File: config.mk
export PLATFORM = ihp-sg13g2
export DESIGN_NAME = fir_frame_sequencer_flat
export DESIGN_NICKNAME = d
export VERILOG_FILES = /design/src/rtl/fir_frame_sequencer_if.sv /design/src/rtl/fir_frame_sequencer.sv /design/src/flat_wrapper.sv
export SDC_FILE = /design/constraint.sdc
export NUM_CORES = 1
export LEC_CHECK = 0
export BUFFER_PORTS_ARGS = -buffer_cell sg13g2_buf_2
export CORE_UTILIZATION = 45
export CTS_BUF_LIST = sg13g2_buf_8
export CTS_CLUSTER_DIAMETER = 80
export CTS_CLUSTER_SIZE = 4
export DETAILED_ROUTE_END_ITERATION = 16
export GPL_ROUTABILITY_DRIVEN = 0
export GPL_TIMING_DRIVEN = 0
export PLACE_DENSITY = 0.78
export REMOVE_ABC_BUFFERS = 1
export SLEW_MARGIN = 20
export SYNTH_ARGS = -nofsm -noshare
export SYNTH_HDL_FRONTEND = slang
export SYNTH_SLANG_ARGS = --single-unit
File: constraint.sdc
create_clock -name clk -period 3.77 [get_ports clk]
set_clock_uncertainty 0.15 [all_clocks]
set_input_delay 0.754 -clock clk [delete_from_list [all_inputs] [get_ports clk]]
set_output_delay 0.754 -clock clk [all_outputs]
set_load 0.02 [all_outputs]
File: src/rtl/fir_frame_sequencer_if.sv
// Stream bundle for the FIR frame sequencer: upstream sample handshake plus tagged output.
// Input handshake: a sample transfers on a rising clk edge where s_valid & s_ready; s_last is qualified by it.
interface fir_frame_sequencer_if #(
  parameter int DW = 16
);
  logic          s_valid;
  logic          s_ready;
  logic [DW-1:0] s_data;
  logic          s_last;
  logic          m_valid;
  logic [DW-1:0] m_data;
  logic          m_last;

  modport master (
    output s_valid, s_data, s_last,
    input  s_ready, m_valid, m_data, m_last
  );

  modport slave (
    input  s_valid, s_data, s_last,
    output s_ready, m_valid, m_data, m_last
  );
endinterface

File: src/rtl/fir_frame_sequencer.sv
// Frame controller for an N-tap FIR: clears the delay line per frame, streams samples,
// flushes the tail with TAPS-1 zeros and tags filter outputs with valid/last.
module fir_frame_sequencer #(
  parameter int TAPS = 8,
  parameter int DW   = 16,
  parameter int LAT  = 1
) (
  input  logic                 clk,
  input  logic                 rst,
  fir_frame_sequencer_if.slave bus,
  output logic                 fir_rst,
  output logic [DW-1:0]        fir_data_in,
  input  logic [DW-1:0]        fir_data_out,
  output logic                 busy,
  output logic                 err_underrun,
  output logic [15:0]          frame_cnt,
  output logic [2:0]           dbg_state
);

  typedef enum logic [2:0] {
    IDLE   = 3'd0,
    CLEAR  = 3'd1,
    STREAM = 3'd2,
    FLUSH  = 3'd3,
    DRAIN  = 3'd4
  } state_t;

  localparam int FCW = (TAPS > 2) ? $clog2(TAPS - 1) : 1;
  localparam logic [FCW-1:0] FLUSH_INIT = FCW'((TAPS >= 2) ? TAPS - 2 : 0);

  state_t          state, state_n;
  logic [FCW-1:0]  flush_cnt;
  logic [LAT:0]    tag_v;
  logic [LAT:0]    tag_l;

  logic            s_ready;
  logic            hs;
  logic            issue;
  logic [DW-1:0]   issue_data;
  logic            issue_last;
  logic            load_flush;
  logic            dec_flush;
  logic            set_err;
  logic            clear_err;
  logic            done;
  logic            m_valid;
  logic            m_last;

  assign hs = bus.s_valid & s_ready;

  always_comb begin
    state_n    = state;
    s_ready    = 1'b0;
    issue      = 1'b0;
    issue_data = '0;
    issue_last = 1'b0;
    load_flush = 1'b0;
    dec_flush  = 1'b0;
    set_err    = 1'b0;
    clear_err  = 1'b0;
    done       = 1'b0;
    case (state)
      IDLE: begin
        if (bus.s_valid) state_n = CLEAR;
      end
      CLEAR: begin
        clear_err = 1'b1;
        state_n   = STREAM;
      end
      STREAM: begin
        // A cycle without a handshake still issues a zero: the filter has no enable.
        s_ready = 1'b1;
        issue   = 1'b1;
        if (hs) begin
          issue_data = bus.s_data;
          if (bus.s_last) begin
            if (TAPS == 1) begin
              issue_last = 1'b1;
              state_n    = DRAIN;
            end else begin
              load_flush = 1'b1;
              state_n    = FLUSH;
            end
          end
        end else begin
          set_err = 1'b1;
        end
      end
      FLUSH: begin
        issue     = 1'b1;
        dec_flush = 1'b1;
        if (flush_cnt == '0) begin
          issue_last = 1'b1;
          state_n    = DRAIN;
        end
      end
      DRAIN: begin
        if (m_last) begin
          done    = 1'b1;
          state_n = IDLE;
        end
      end
      default: state_n = IDLE;
    endcase
  end

  always_ff @(posedge clk) begin
    if (rst) begin
      state        <= IDLE;
      fir_data_in  <= '0;
      flush_cnt    <= '0;
      err_underrun <= 1'b0;
      frame_cnt    <= '0;
      tag_v        <= '0;
      tag_l        <= '0;
    end else begin
      state       <= state_n;
      fir_data_in <= issue ? issue_data : '0;
      if (load_flush) flush_cnt <= FLUSH_INIT;
      else if (dec_flush && flush_cnt != '0) flush_cnt <= flush_cnt - 1'b1;
      if (clear_err) err_underrun <= 1'b0;
      else if (set_err) err_underrun <= 1'b1;
      if (done) frame_cnt <= frame_cnt + 16'd1;
      // Tag stage 0 lines up with fir_data_in; stage LAT lines up with fir_data_out.
      tag_v <= {tag_v[LAT-1:0], issue};
      tag_l <= {tag_l[LAT-1:0], issue_last};
    end
  end

  assign m_valid     = tag_v[LAT];
  assign m_last      = tag_v[LAT] & tag_l[LAT];
  assign bus.s_ready = s_ready;
  assign bus.m_valid = m_valid;
  assign bus.m_last  = m_last;
  assign bus.m_data  = m_valid ? fir_data_out : '0;
  assign fir_rst     = rst | (state == CLEAR);
  assign busy        = (state != IDLE);
  assign dbg_state   = state;

endmodule

File: src/flat_wrapper.sv
// flat-port wrapper written by rule: the top's interface ports become plain ports
module fir_frame_sequencer_flat 
#(
  parameter int TAPS = 8,
  parameter int DW   = 16,
  parameter int LAT  = 1
)
  (clk, rst, fir_rst, fir_data_in, fir_data_out, busy, err_underrun, frame_cnt, dbg_state, bus_s_valid, bus_s_data, bus_s_last, bus_s_ready, bus_m_valid, bus_m_data, bus_m_last);
  fir_frame_sequencer_if #(.DW(DW)) bus_i ();
  input  logic clk;
  input  logic rst;
  output logic fir_rst;
  output logic [DW-1:0] fir_data_in;
  input  logic [DW-1:0] fir_data_out;
  output logic busy;
  output logic err_underrun;
  output logic [15:0] frame_cnt;
  output logic [2:0] dbg_state;
  input wire logic [$bits(bus_i.s_valid)-1:0] bus_s_valid;
  input wire logic [$bits(bus_i.s_data)-1:0] bus_s_data;
  input wire logic [$bits(bus_i.s_last)-1:0] bus_s_last;
  output wire logic [$bits(bus_i.s_ready)-1:0] bus_s_ready;
  output wire logic [$bits(bus_i.m_valid)-1:0] bus_m_valid;
  output wire logic [$bits(bus_i.m_data)-1:0] bus_m_data;
  output wire logic [$bits(bus_i.m_last)-1:0] bus_m_last;
  assign bus_i.s_valid = bus_s_valid;
  assign bus_i.s_data = bus_s_data;
  assign bus_i.s_last = bus_s_last;
  assign bus_s_ready = bus_i.s_ready;
  assign bus_m_valid = bus_i.m_valid;
  assign bus_m_data = bus_i.m_data;
  assign bus_m_last = bus_i.m_last;
  fir_frame_sequencer #(.TAPS(TAPS), .DW(DW), .LAT(LAT)) u_core (.clk(clk), .rst(rst), .bus(bus_i), .fir_rst(fir_rst), .fir_data_in(fir_data_in), .fir_data_out(fir_data_out), .busy(busy), .err_underrun(err_underrun), .frame_cnt(frame_cnt), .dbg_state(dbg_state));
endmodule
Yosys cells after proc, flatten, opt, wreduce, memory -nomap -nowiden. Cells that the tools add are included.

Reductions and logical operators: 12. Magnitude comparators: 0. Div/mod/pow operators: 0. Eq/ne operators: 9. Shift-type cells: 0. $mul: 0. Bitwise gates (word level): 7. Multiplexer cells: 21. $add $sub $neg: 2.

Operators by type and width (number): two-way mux 3 bit (7); adder 16 x 1 -> 16 bit, second input constant (1); two-way mux 16 bit (1); one-hot mux 3 bit (5 select lines) (1); two-way mux 1 bit (12); OR reduction 2 bit (4); == test 3 x 2 -> 1 bit, second input constant (2); logical NOT 3 bit (2); != test 2 bit, second input constant (3); nonzero test 3 bit (2); AND reduction 5 bit (1); != test 2 x 1 -> 1 bit, second input constant (2); inverter 1 bit (4); OR reduction 4 bit (1); == test 3 x 1 -> 1 bit, second input constant (1); == test 3 bit, second input constant (1); subtractor 3 x 1 -> 3 bit, second input constant (1); bitwise AND 1 bit (2); nonzero test 2 bit (1); logical AND 1 bit (1); OR 1 bit (1).

RAM bits: 0. Memories kept: 0. Bits of input ports: 36. Logic and storage cells: 60. Latch bits: 0. Register bits: 43. Bits in read-only memories: 0.

Depth between registers and ports, before layout.
Depth in word-level cells: 6. Gate-level depth with buffers: 6. Gate-level depth less buffers: 4.

Least setup slack after synthesis. Ideal clock, no wire load.

Kind: input port to output port. Start: input port rst. End: output port fir_rst. Required time: 2.866 ns. Arrival: 1.178 ns. Slack: 1.688 ns. Cell stages on the path: 3. Cell sequence: buf_1 buf_1 or2_1.

Longest elaborated chain between the ends: 1.

RTL lines: start: declaration (RTL line flat_wrapper.sv:11) `input logic rst;`; OR 1 bit (RTL line fir_frame_sequencer.sv:136) `assign fir_rst = rst | (state == CLEAR);`; end: declaration (RTL line flat_wrapper.sv:12) `output logic fir_rst;`.

No other way between the ends.

Worst setup path in the final report. Same ends and word-level chain as after synthesis.

==> key figures <==
Clock network
  • Root buffer cell: buf_8
  • Hold_buf cts: 0
  • Clock transition at path regs: 0.03 ns
  • Clock Latency Late Sink: 0.17 ns
  • Clock Tree Buf Depth: 2
  • Htree depth: 3
  • Cts repair resizes: 0
  • Num CTS Buffers: 9
  • # Post-CTS Setup Buffers: 0
  • CTS tree: done
  • # clock sinks: 43

STA
  • Period utilization: 55.2%
  • Fmax: 480 MHz
  • Crit path time final: 2.08 ns
  • Fin. max-slew vios: 0
  • Worst Tran Pin Value: 0.484 ns
  • Final Hold Fails: 0
  • Setup WS post-layout: 1.69 ns
  • Unrepaired setup endpoints after global routing: false
  • Pins over their fanout limit: 0
  • # setup viols final: 0
  • Final setup TNS: 0 ns
  • Relative slew margins: 80.7%

Yosys
  • Cells after synthesis: 199
  • Synth unique cells: 30
  • Synth top area share: 57.9%
  • Syn. warnings: 1
  • Synth Flop Type: dfrbpq_1
  • Register bit total from synthesis: 43
  • Main area contributors after synthesis: dfrbpq_1 (58%), and2_1 (8.5%), mux2_1 (3.5%)
  • Synth area leader: dfrbpq_1
  • Synth Area per Inst: 18.3 µm²
  • Synthesized cell area: 3640 µm²
  • Post-synthesis sequential area ratio: 57.9%

GRT
  • Antenna violations before repair: 0
  • Global-route wire length before repair: 11300 µm
  • Largest net degree at the start of global routing: 9
  • GRT overflow: 0
  • Total track usage: 6.64%
  • Vias in the first global route: 1691

Cells and area
  • Finished Cell Area: 5010 µm²
  • Most frequent cells in the layout: buf_2 (92), dfrbpq_1 (43), tiehi (43)
  • Fillers: 428
  • Nets: 384
  • Layout cell share with drive strength beyond 1: 29.9%
  • Commonest non-fill, non-tap cell in the layout: buf_2
  • N_diodes: 0
  • P&R area growth vs syn: 37.8%

Critical path
  • CP Cell Sequence: buf_2 -> buf_1 -> or2_1 -> buf_2
  • Critical Path Max Stage Delay: 0.13 ns
  • Reg2Reg Setup Slack: 2.19 ns
  • Crit-path most repeated cell: buf_2
  • Startpoint Class: input port
  • CP delay by family, top: buffers and inverters
  • Slowest CP cell: buf_1
  • CP arrival: 1.18 ns
  • Critical-path maximum fanout: 6
  • Req. time, crit path: 2.87 ns
  • Critical R2R Launch: u_core.tag_v[1]
  • Type of the worst setup path: input port to output pin
  • CP Capture Type: output pin
  • Worst R2R Path Depth: 7
  • Buf+Inv Stages, Crit Path: 3
  • Worst R2R End: u_core.frame_cnt[13]

Worst hold path
  • Worst Hold Path Cells: 1
  • Tightest Hold Check Type: flip-flop to flip-flop
  • Min-delay src: u_core.tag_v[0]
  • Hold Path Sink: u_core.tag_v[1]

Route
  • DRC Markers: 0
  • Wire per inst: 21.0 µm
  • Starting DRT DRC Count: 63
  • DRT Pass-1 Iters: 4
  • Remaining antenna violation count: 0
  • Final wirelength: 7380 µm
  • Vias after detailed routing: 1636
  • Post-DR vias/cell: 4.66

Place
  • Dpl cell area: 4770 µm²
  • Port Buffers: 92
  • HPWL Detailed: 6150 µm
  • Dpl ws: 1.68 ns

Pwr
  • VDD IR max: 0.00269 V
  • Pleak: 0.194 µW
  • Power Dens Cells: 194 nW/µm²

Floorplan
  • Core box area: 7760 µm²
  • Die Y: 125 µm
  • Die width: 125 µm
  • I/O pin cnt: 93
  • Full die area: 15600 µm²
  • Initial Util: 46.8%
  • Tap Count: 0
  • Row Count: 23

Run status
  • Status: complete, no violations

Flow run
  • Max-cap viol count: 0
cells by family after synthesis:
| family | after synthesis | share of synthesized area, % |
|---|---|---|
| AOI/OAI and AO/OA | 19 | 4.89 |
| xor gates and xnor gates | 4 | 1.60 |
| buffers and inverters | 19 | 4.29 |
| DFF | 43 | 57.9 |
| muxes | 7 | 3.49 |
| other | 1 | 0.200 |
| and+or+nand+nor | 106 | 27.6 |
report_power, final:
part / switching (µW) / internal (µW)
Clock: 113 / 179
Combinational: 29.6 / 22.0
Sequential: 2.14 / 626
Total: 145 / 827
cell type report:
type | count | area (µm²) | area share, %
clock buffer | 9 | 212 | 4.24
clock inverter | 5 | 27.2 | 0.543
inverter | 8 | 43.5 | 0.869
multi-input combinational | 136 | 1370 | 27.3
sequential | 43 | 2110 | 42.0
tie | 43 | 312 | 6.23
timing repair buffer | 107 | 943 | 18.8
metal layers:
metal   global-route usage (%)  vias up  routed length [µm]
Metal5                       0        -                   0
Metal4                       0        0                  42
Metal3                    10.2        8                3330
Metal2                    17.3      673                4010
Metal1                       -      955                   -
flip-flops by register name, summed over array words and instances, names as in the netlist:
name / cells
u_core.dbg_state: 3
u_core.err_underrun: 1
u_core.fir_data_in: 16
u_core.flush_cnt: 3
u_core.frame_cnt: 16
u_core.tag_l: 2
u_core.tag_v: 2
worst max-delay path by stage:
stage | cells after the start | endpoint | startpoint | slack, ns
3_5_place_dp | 4 | fir_rst | rst | 1.68
3_3_place_gp | 3 | fir_rst | rst | 1.58
4_1_cts | 4 | fir_rst | rst | 1.68
6_report | 4 | fir_rst | rst | 1.69
2_1_floorplan | 1 | fir_rst | rst | 1.97
5_1_grt | 4 | fir_rst | rst | 1.65
Yosys cell counts (2+ instances only):
cell type  instances
inv_1              8
nor2b_1           10
nor3_2             3
nand4_1            3
or2_1              3
mux2_1             7
buf_1              7
and4_1             2
or3_1              4
nand3_1            8
nand2b_1           3
nand3b_1           3
o21ai_1            6
buf_4              2
xnor2_1            3
nand2_1            4
nor2_1            16
a21oi_1           11
and3_1             2
nor4_1             3
dfrbpq_1          43
nor3_1             7
and2_1            34
through the flow:
step | util [%] | hold WS, ns | cells | total power, µW
3_5_place_dp | 61.5 | 0.102 | 337 | 685
3_3_place_gp | 60.1 | 0.0974 | 322 | 681
4_1_cts | 64.6 | 0.109 | 351 | 980
6_report | 64.6 | 0.108 | 351 | 973
2_1_floorplan | - | 0.0932 | 230 | 656
5_1_grt | 64.6 | 0.116 | 351 | 1000
No activity file was read; power rests on OpenSTA's default activity.
